**src/rtl/router_reg_gen.sv**
```systemverilog
// Router input register stage: captures the header, holds bytes in FIFO order while the
// destination FIFO is full, forwards bytes to the FIFO write path and verifies the trailing check byte.
module router_reg_gen #(
  parameter int DATA_W     = 8,
  parameter int HOLD_DEPTH = 4,
  parameter int CHK_MODE   = 0
) (
  input  logic                             clock,
  input  logic                             resetn,
  input  logic                             pkt_valid,
  input  logic [DATA_W-1:0]                data_in,
  input  logic                             fifo_full,
  input  logic                             detect_add,
  input  logic                             lfd_state,
  input  logic                             ld_state,
  input  logic                             laf_state,
  input  logic                             full_state,
  input  logic                             rst_int_reg,
  output logic [DATA_W-1:0]                dout,
  output logic                             dout_valid,
  output logic                             parity_done,
  output logic                             low_pkt_valid,
  output logic                             err,
  output logic [$clog2(HOLD_DEPTH+1)-1:0]  hold_count,
  output logic                             hold_ovf
);

  localparam int CW = $clog2(HOLD_DEPTH + 1);
  localparam int PW = (HOLD_DEPTH > 1) ? $clog2(HOLD_DEPTH) : 1;

  logic [DATA_W-1:0] hold_mem [HOLD_DEPTH];
  logic [PW-1:0]     rd_ptr;
  logic [PW-1:0]     wr_ptr;
  logic [DATA_W-1:0] header_reg;
  logic [DATA_W-1:0] internal_chk;
  logic [DATA_W-1:0] packet_chk;
  logic [DATA_W-1:0] chk_next;
  logic              chk_rcvd;
  logic              hold_empty;
  logic              hold_full;
  logic              ld_active;
  logic              header_cap;
  logic              direct_wr;
  logic              push;
  logic              pop;
  logic              drop;
  logic              accept;

  function automatic logic [PW-1:0] ptr_inc(input logic [PW-1:0] p);
    return (p == PW'(HOLD_DEPTH - 1)) ? '0 : p + 1'b1;
  endfunction

  // full_state freezes the hold buffer; only ld_state may accept new bytes.
  always_comb begin
    hold_empty = (hold_count == '0);
    hold_full  = (hold_count == CW'(HOLD_DEPTH));
    ld_active  = ld_state && !full_state;
    header_cap = detect_add && pkt_valid;
    direct_wr  = ld_active && hold_empty && !fifo_full;
    push       = ld_active && !direct_wr && !hold_full;
    drop       = ld_active && !direct_wr && hold_full;
    pop        = (ld_state || laf_state) && !full_state && !fifo_full && !hold_empty;
    accept     = direct_wr || push;
    chk_next   = (CHK_MODE == 1) ? internal_chk + data_in : internal_chk ^ data_in;
  end

  always_ff @(posedge clock) begin
    if (push) hold_mem[wr_ptr] <= data_in;
  end

  always_ff @(posedge clock) begin
    if (!resetn) begin
      dout       <= '0;
      dout_valid <= 1'b0;
    end else begin
      dout_valid <= 1'b0;
      if (lfd_state) begin
        dout       <= header_reg;
        dout_valid <= 1'b1;
      end else if (pop) begin
        dout       <= hold_mem[rd_ptr];
        dout_valid <= 1'b1;
      end else if (direct_wr) begin
        dout       <= data_in;
        dout_valid <= 1'b1;
      end
    end
  end

  always_ff @(posedge clock) begin
    if (!resetn) begin
      low_pkt_valid <= 1'b0;
    end else if (rst_int_reg) begin
      low_pkt_valid <= 1'b0;
    end else if (ld_state && !pkt_valid) begin
      low_pkt_valid <= 1'b1;
    end
  end

  // A new header restarts the packet: buffer, check state and sticky flags all clear.
  always_ff @(posedge clock) begin
    if (!resetn) begin
      rd_ptr       <= '0;
      wr_ptr       <= '0;
      hold_count   <= '0;
      hold_ovf     <= 1'b0;
      header_reg   <= '0;
      internal_chk <= '0;
      packet_chk   <= '0;
      chk_rcvd     <= 1'b0;
      parity_done  <= 1'b0;
      err          <= 1'b0;
    end else if (header_cap) begin
      rd_ptr       <= '0;
      wr_ptr       <= '0;
      hold_count   <= '0;
      hold_ovf     <= 1'b0;
      header_reg   <= data_in;
      internal_chk <= data_in;
      packet_chk   <= '0;
      chk_rcvd     <= 1'b0;
      parity_done  <= 1'b0;
      err          <= 1'b0;
    end else begin
      if (accept && pkt_valid) internal_chk <= chk_next;
      if (accept && !pkt_valid) begin
        packet_chk <= data_in;
        chk_rcvd   <= 1'b1;
      end
      if (push) wr_ptr <= ptr_inc(wr_ptr);
      if (pop)  rd_ptr <= ptr_inc(rd_ptr);
      if (push && !pop)      hold_count <= hold_count + CW'(1);
      else if (pop && !push) hold_count <= hold_count - CW'(1);
      if (drop) hold_ovf <= 1'b1;
      // The check byte has left via dout once it is recorded and nothing remains held.
      if (chk_rcvd && hold_empty && !parity_done) begin
        parity_done <= 1'b1;
        err         <= (internal_chk != packet_chk);
      end
    end
  end

endmodule

```
**config.mk**
```make
export PLATFORM = ihp-sg13g2
export DESIGN_NAME = router_reg_gen
export DESIGN_NICKNAME = d
export VERILOG_FILES = /design/src/rtl/router_reg_gen.sv
export SDC_FILE = /design/constraint.sdc
export NUM_CORES = 1
export LEC_CHECK = 0
export ABC_AREA = 1
export BUFFER_PORTS_ARGS = -buffer_cell sg13g2_buf_4
export CORE_UTILIZATION = 30
export CTS_CLUSTER_DIAMETER = 40
export DETAILED_ROUTE_END_ITERATION = 10
export PLACE_DENSITY = 0.49
export SLEW_MARGIN = 0
export SYNTH_ARGS = -nofsm -noshare
export SYNTH_HDL_FRONTEND = slang
export SYNTH_SLANG_ARGS = --single-unit
```
**constraint.sdc**
```tcl
create_clock -name clock -period 2.23 [get_ports clock]
set_input_delay 0 -clock clock [delete_from_list [all_inputs] [get_ports clock]]
set_output_delay 0 -clock clock [all_outputs]
set_load 0.01 [all_outputs]
```
==> results.cfg, run 1 <==
[place]
dp_hpwl_um = 10300
port_buffers = 33
preCtsSetupSlack_ns = 0.867
gp_congestion = 0.494

[sta]
fin_ws_ns = 0.241
final.min_clock_period_ns = 1.99
hold_viol = 0
rsz0062_at_grt = no
fin_crit_sh = 0.892
fmax_ghz = 0.503
finalSetupTns_ns = 0
drv_fanout = 1
max_slew_margin = 0.824
slew_viol_final = 0
setup_viol = 0
tightest_slew_ns = 0.442
skew_ns = 0.0138

[synthesis]
synth_ff_type = dfrbpq_1
yosysMostFrequentCell = nand2_1
synthTopCellsByArea = dfrbpq_1 (55%), nand2_1 (9.5%), o21ai_1 (8.6%)
yosysWarningCount = 1
synth_cells = 469
synth_top_area_share = 0.547
synthXorXnorAreaFrac = 0.0164
yosys.area_share.simple = 0.254
syn_avg_cell_area_um2 = 15.1
synth_area_um2 = 7080
ys_ff_latch = 79
yosysSeqAreaShare = 0.547
synth_top_cell_by_area = dfrbpq_1
synth_compound_area_frac = 0.115
synth_cell_types = 24
synthTopCellsByCount = nand2_1 (93), dfrbpq_1 (79), o21ai_1 (67)
muxShareOfSynthArea = 0
synth_comb_area_leader = simple AND/OR/NAND/NOR gates

[critical_path]
cp_slowest_stage_delay_ns = 0.39
rr_endpoint = internal_chk[5]
cp.required_ns = 2.42
crit_path_cell_trace = nor2_2 > nand2_1 > nand2_2 > o21ai_1 > nand2_1 > o21ai_1 > dlygate4sd3_1 > nor2b_1 > dlygate4sd3_1
reg2reg_depth = 9
path_class = reg2reg
worst_r2r_startpoint = hold_count[0]
worstPathArrival_ns = 2.18
cp_max_fo = 8
ff2ff_setup_slack_ns = 0.24
critPathCaptureType = flop
slowest_stage = dlygate4sd3_1
start_kind = flop

[clock_tree]
clock_latency_ns = 0.30
root_buffer = buf_8
htreeDepth = 4
path_clk_slew_ns = 0.03
cts_tree = built
numCtsBuffers = 17
clockBufferDepth = 2
clkSinkCount = 79

[finish]
multi_input_area_um2 = 2730
largest_register = hold_mem
largest_register_ff_count = 32
num-nets-final = 640
drive_above_1_share = 0.103
fillCellCount = 1485
regArea_um2 = 3870
area_delta_synth_final_pct = 28.8
n_antenna_cell = 0

[power]
p_leak_uw = 0.922
powerDensity_nw_per_um2 = 433
peakVddDrop_v = 0.0506
power_uw = 3940

[floorplan]
dieArea_um2 = 35600
die_w_um = 189
rows = 40
io_pins = 34
start_util = 0.306
core-area_um2 = 23200
n_tap_cell = 0
die_y_um = 189

[outcome]
violations = fanout limit
status = finished with violations

[detailed_routing]
wl_um = 13400
via_per_inst = 5.22
wire_per_inst_um = 21.6
ant_nets = 0
vias = 3243
drt_first_pass_iters = 4
drcViolationCount = 0
drtIter0Drc = 97

[worst_hold_path]
holdCritPathClass = in2reg
hold_path_depth = 5
min-delay-start = lfd_state
worstHoldEndpoint = dout_valid

[global_routing]
antenna_found_initial = 0
grt_usage = 0.0541
grt_pass1_wl_um = 21600
grt_max_degree = 17
grt_pass1_vias = 3499
grt-ovfl-total = 0

[run]
max-cap-violations = 0
critical path, delay by kind of cell (launching register included):
family	cells	cell delay [ns]
buffers and inverters	2	0.75
AOI/OAI and AO/OA	2	0.49
and+or+nand+nor	5	0.41
DFF	1	0.22
what timing repair did:
| action | 4_1_cts | 5_1_grt |
|---|---|---|
| hold endpoints to repair | 20 | 0 |
| hold buffers | 15 | 0 |
| setup buffers | 0 | 0 |
| gates resized for setup | 0 | 0 |
cells in the final DEF, fill, tap and decap left out, drive strengths merged:
cell type | Yosys | layout
nor2b | 10 | 10
nor3 | 40 | 40
nand2 | 97 | 97
nor2 | 62 | 62
nand4 | 2 | 2
dlygate4sd3 | 0 | 15
nand3 | 11 | 11
a21oi | 23 | 23
xnor2 | 7 | 7
nand2b | 2 | 2
and2 | 1 | 1
dfrbpq | 79 | 79
xor2 | 1 | 1
buf | 21 | 79
tiehi | 1 | 79
o21ai | 67 | 67
inv | 45 | 46
logic make-up after synthesis:
family / Yosys count
AO/OA/AOI/OAI: 90
flip-flops: 79
XOR/XNOR: 8
AND/OR/NAND/NOR: 225
other: 1
buffers and inverters: 66
area by class of cell:
cell class	count	area share
Sequential cell	79	0.424
Clock buffer	17	0.0822
Tie cell	79	0.0629
Timing Repair Buffer	77	0.102
Inverter	45	0.0281
Multi-Input combinational cell	323	0.299
Clock inverter	1	0.000597
per-stage QoR:
stage | hold WS [ns] | instance area, um^2 | cells | utilization
final | 0.0227 | 9120 | 621 | 0.394
after global routing | 0.0198 | 9120 | 621 | 0.394
after CTS | 0.0175 | 9120 | 621 | 0.394
after detailed placement | 0.137 | 8120 | 588 | 0.351
after global placement | 0.132 | 8120 | 588 | 0.351
after floorplan | 0.0587 | 7650 | 547 | -
worst max path at each step:
| stage | from | to | depth (start not counted) |
|---|---|---|---|
| floorplan | hold_count[0] | hold_mem[1][0] | 9 |
| global placement | hold_count[0] | dout[2] | 10 |
| detailed placement | hold_count[0] | hold_mem[1][5] | 10 |
| CTS | hold_count[0] | internal_chk[5] | 9 |
| global route | hold_count[0] | internal_chk[5] | 9 |
| finish | hold_count[0] | internal_chk[5] | 9 |
layer usage:
metal   global-route usage  routed length, um  vias to the layer above
Metal1                   -                  -                     1802
Metal2               0.126               7020                     1421
Metal3              0.0934               6280                       20
Metal4                   0                113                        0
Metal5                   0                  0                        -
where the power goes:
part           switching, uW  total [uW]  internal [uW]
logic                    165         292            127
clock network            451        1530           1070
registers               44.3        2130           2080
Note: power is estimated with default switching activity, not from simulation.
==> run 2: changes to the inputs <==
Settings changed: CORE_UTILIZATION 30 to 45, PLACE_DENSITY 0.49 to 0.68.
==> results.cfg, run 2 (synthesized netlist as in run 1, its figures left out) <==
[detailed_routing]
drtIter0Drc = 208
drcViolationCount = 0
wire_per_inst_um = 20.5
wl_um = 12700
ant_nets = 0
via_per_inst = 5.29
wl_metal2_um = 6870
drt_first_pass_iters = 4
metal3_length_um = 5550
metal4WireLength_um = 282
vias = 3282

[finish]
largest_register_ff_count = 32
stdcell_area_um2 = 8750
drive_above_1_share = 0.103
largest_register = hold_mem
area_delta_synth_final_pct = 23.6
num-nets-final = 639
final_common_cell = nand2_1
fillCellCount = 845
n_antenna_cell = 0
final_cell_mix = nand2_1 (93), dfrbpq_1 (79), tiehi (79)

[outcome]
status = finished with violations
violations = fanout limit

[place]
dp_hpwl_um = 9760
port_buffers = 33
gp_congestion = 0.517
dpl_cell_area_um2 = 8110

[critical_path]
worst-path-buf-inv = 2
rr_endpoint = internal_chk[3]
path_delay_family = buffers and inverters
cp.required_ns = 2.45
crit_path_cell_trace = nor2_2 > nand2_1 > nand2_2 > o21ai_1 > nand2_1 > o21ai_1 > dlygate4sd3_1 > nor2b_1 > dlygate4sd3_1
critPathCaptureType = flop
start_kind = flop
reg2reg_depth = 9
slowest_stage = dlygate4sd3_1
cp_max_fo = 8
cp_slowest_stage_delay_ns = 0.39
worst_r2r_startpoint = hold_count[0]
path_class = reg2reg
ff2ff_setup_slack_ns = 0.23
worstPathArrival_ns = 2.22

[sta]
slew_viol_final = 0
finalSetupTns_ns = 0
fin_crit_sh = 0.898
hold_viol = 0
rsz0062_at_grt = no
setup_viol = 0
fmax_ghz = 0.499
final.min_clock_period_ns = 2.00
tightest_slew_ns = 0.449
skew_ns = 0.00423
max_slew_margin = 0.821
drv_fanout = 1

[floorplan]
n_tap_cell = 0
die_y_um = 160
dieArea_um2 = 25700
die_w_um = 160
rows = 32
start_util = 0.469
core-area_um2 = 15100
io_pins = 34

[power]
comb_power_share = 0.087
swShare = 0.175
peakVddDrop_v = 0.00694
seqPwrFrac = 0.638
internal-power_uw = 2750
powerDensity_nw_per_um2 = 381
switchingPower_uw = 584
p_leak_uw = 0.438
clkPwrFrac = 0.275

[global_routing]
grt_max_degree = 17
grt_pass1_vias = 3444
antenna_found_initial = 0
grt_pass1_wl_um = 20800
grt-ovfl-total = 0
grt_usage = 0.0701

[clock_tree]
root_buffer = buf_4
path_clk_slew_ns = 0.04
cts_resized = 0
clock_latency_ns = 0.33
numCtsBuffers = 17
clockBufferDepth = 2
htreeDepth = 4
clkSinkCount = 79
cts_tree = built

[run]
max-cap-violations = 0

[worst_hold_path]
worstHoldEndpoint = dout[4]
hold_path_depth = 5
min-delay-start = lfd_state
holdCritPathClass = in2reg
[run 2: cell count changes in the layout (fill, tap and decap cells not counted), sizes merged]
cell  change
buf       -1
[run 2: through the flow]
stage / setup slack [ns] / utilization / std cells / hold WS [ns] / total power [uW]
floorplan: 1.17 / - / 547 / 0.0587 / 2310
global placement: 0.973 / 0.537 / 587 / 0.134 / 2410
detailed placement: 0.877 / 0.537 / 587 / 0.134 / 2420
CTS: 0.244 / 0.580 / 620 / 0.0186 / 3350
global route: 0.0664 / 0.580 / 620 / 0.0269 / 3450
finish: 0.227 / 0.580 / 620 / 0.0176 / 3330
[run 2: area by class of cell]
cell class | instances | area, um^2 | area share
sequential | 79 | 3870 | 0.442
clock inverter | 1 | 5.44 | 0.000622
multi-input combinational | 323 | 2730 | 0.312
tie | 79 | 573 | 0.0655
inverter | 45 | 256 | 0.0292
timing repair buffer | 76 | 927 | 0.106
clock buffer | 17 | 392 | 0.0448
[run 2: how the worst max path moves through the flow]
stage | startpoint | to | slack (ns) | cells after the start
global route | hold_count[0] | internal_chk[3] | 0.07 | 9
finish | hold_count[0] | internal_chk[3] | 0.23 | 9
detailed placement | hold_count[0] | hold_mem[1][3] | 0.88 | 11
global placement | hold_count[0] | hold_mem[1][1] | 0.97 | 11
CTS | hold_count[0] | internal_chk[3] | 0.24 | 9
floorplan | hold_count[0] | hold_mem[1][0] | 1.17 | 9
[run 2: power by group through the flow]
| stage | combinational (uW) | clock [uW] | sequential [uW] |
|---|---|---|---|
| 2_1_floorplan | 182 | 0 | 2130 |
| 3_3_place_gp | 264 | 0 | 2140 |
| 3_5_place_dp | 272 | 0 | 2140 |
| 4_1_cts | 289 | 934 | 2130 |
| 5_1_grt | 329 | 987 | 2140 |
| 6_report | 291 | 915 | 2130 |
[run 2: routing by layer]
metal	up-vias	track usage	share of wire
Metal2	1431	0.175	0.54
Metal4	0	0.000703	0.022
Metal3	51	0.112	0.44
Metal1	1800	-	-
Metal5	-	0	0
[run 2: repair_timing]
item                                    in CTS  in global routing
endpoints found under the setup margin       0                  0
hold endpoints to repair                    36                  0
setup buffers                                0                  0
hold buffers                                15                  0
[run 2: worst min-delay path: stages]
cell	delay, ns
buf_4	0.07
nor3_2	0.06
inv_4	0.04
o21ai_1	0.06
nor2_1	0.05
==> run 3: changes to the inputs <==
Settings changed: ABC_AREA 1 to 0.
Clock period 2.23 ns to 2.15 ns, I/O delays scaled along.
==> results.cfg, run 3 <==
[outcome]
status = finished with violations
violations = fanout limit

[power]
seqPwrFrac = 0.642
comb_power_share = 0.083
peakVddDrop_v = 0.00495
clkPwrFrac = 0.275
swShare = 0.158
powerDensity_nw_per_um2 = 387
internal-power_uw = 2830
p_leak_uw = 0.440
switchingPower_uw = 530

[sta]
slew_viol_final = 0
hold_ws_ns = 0.0658
tightest_slew_ns = 0.532
skew_ns = 0.00313
setup_viol = 0
hold_viol = 0
fmax_ghz = 0.581
fin_crit_sh = 0.801
max_slew_margin = 0.788
fin_ws_ns = 0.428
finalSetupTns_ns = 0
drv_fanout = 1
rsz0062_at_grt = no
final.min_clock_period_ns = 1.72

[global_routing]
grt_pass1_wl_um = 18900
grt_max_degree = 17
grt_usage = 0.0661
grt_pass1_vias = 2929
grt-ovfl-total = 0
antenna_found_initial = 0

[finish]
drive_above_1_share = 0.118
fillCellCount = 790
n_antenna_cell = 0
area_delta_synth_final_pct = 25.9
final_cell_mix = dfrbpq_1 (79), tiehi (79), a21oi_1 (40)
largest_register = hold_mem
num-nets-final = 521
largest_register_ff_count = 32
finish.utilization = 0.582
stdcell_area_um2 = 8680

[critical_path]
path_class = reg2reg
start_kind = flop
cp_max_fo = 5
worstPathArrival_ns = 1.94
cp.required_ns = 2.37
critPathCaptureType = flop

[clock_tree]
cts_tree = built
htreeDepth = 4
clkSinkCount = 79
clock_latency_ns = 0.33
root_buffer = buf_4
path_clk_slew_ns = 0.03
cts_setup_buffers = 0
cts_resized = 0
numCtsBuffers = 17
clockBufferDepth = 2
hold_buffers = 21

[floorplan]
die_y_um = 159
dieArea_um2 = 25200
core-area_um2 = 14900
rows = 32
die_w_um = 159
start_util = 0.462
n_tap_cell = 0
io_pins = 34

[place]
dp_hpwl_um = 8960
dpl_cell_area_um2 = 7940
preCtsSetupSlack_ns = 0.691
port_buffers = 33
gp_congestion = 0.465

[synthesis]
synthTopCellsByArea = dfrbpq_1 (56%), mux2_1 (8.4%), a21oi_1 (5.3%)
synth_cell_types = 32
synth_ff_type = dfrbpq_1
synth_cells = 342
yosysSeqAreaShare = 0.561
synth_top_cell_by_area = dfrbpq_1
yosysMostFrequentCell = dfrbpq_1
synthTopCellsByCount = dfrbpq_1 (79), a21oi_1 (40), nand2_1 (39)
synth_area_um2 = 6900
yosysWarningCount = 1
synth_top_area_share = 0.561
syn_avg_cell_area_um2 = 20.2
ys_ff_latch = 79

[detailed_routing]
via_per_inst = 5.61
ant_nets = 0
wire_per_inst_um = 23.4
drcViolationCount = 0
drt_first_pass_iters = 4
vias = 2818
drtIter0Drc = 175
wl_um = 11800

[worst_hold_path]
holdCritPathClass = in2reg

[run]
max-cap-violations = 0
run 3: changes by cell type in the layout (fill, tap and decap cells not counted), moves of 17 or more:
cell,previous run,this run
a21o_1,0,19
a21oi_1,23,40
inv_1,42,9
mux2_1,0,32
nand2_1,93,39
nor2_1,57,9
nor3_1,39,4
o21ai_1,67,24
run 3: metal layers:
| metal | GRT usage | vias to the layer above | routed length (um) |
|---|---|---|---|
| Metal5 | 0 | - | 0 |
| Metal3 | 0.105 | 39 | 5360 |
| Metal4 | 0 | 0 | 223 |
| Metal2 | 0.167 | 1247 | 6180 |
| Metal1 | - | 1532 | - |
run 3: final timing paths:
kind                   endpoint  cells past startpoint          start  slack [ns]
setup / recovery  packet_chk[7]                      8  hold_count[0]        0.43
hold / removal    hold_count[2]                      6      fifo_full        0.07
setup reg to reg  packet_chk[7]                      8  hold_count[0]        0.43
hold reg to reg         dout[7]                      2        dout[7]        0.29
run 3: logic make-up (layout without fill, tap and decap cells):
group,Yosys count,count (layout),share of synthesized area
compound gates,85,85,0.123
buf+inv,27,109,0.0371
other cells,1,79,0.00105
flops,79,79,0.561
simple gates,98,98,0.124
xor+xnor,12,12,0.0252
mux,40,40,0.128
run 3: final cells by class:
| type | count | area (um^2) | area share |
|---|---|---|---|
| multi-input combinational | 235 | 2770 | 0.318 |
| clock inverter | 1 | 5.44 | 0.000627 |
| inverter | 9 | 50.8 | 0.00585 |
| sequential | 79 | 3870 | 0.446 |
| clock buffer | 17 | 392 | 0.0451 |
| tie | 79 | 573 | 0.0660 |
| timing repair buffer | 82 | 1030 | 0.118 |
run 3: per-stage QoR:
| step | power (uW) | instances |
|---|---|---|
| global route | 3480 | 502 |
| floorplan | 2340 | 420 |
| finish | 3360 | 502 |
| CTS | 3390 | 502 |
| detailed placement | 2440 | 463 |
| global placement | 2430 | 463 |
run 3: worst max-delay path: stages, from the launching register on:
cell and delay, ns:
dfrbpq_1 0.23, buf_1 0.15, nor2_2 0.07, a21o_1 0.16, nor2_2 0.11, nand2_1 0.07, dlygate4sd3_1 0.38, a21oi_1 0.06
dlygate4sd3_1 0.37
run 3: power by group through the flow:
stage / combinational [uW] / clock, uW / sequential [uW]
floorplan: 167 / 0 / 2170
global placement: 252 / 0 / 2180
CTS: 279 / 950 / 2160
finish: 278 / 926 / 2160
detailed placement: 255 / 0 / 2180
global route: 306 / 1010 / 2170
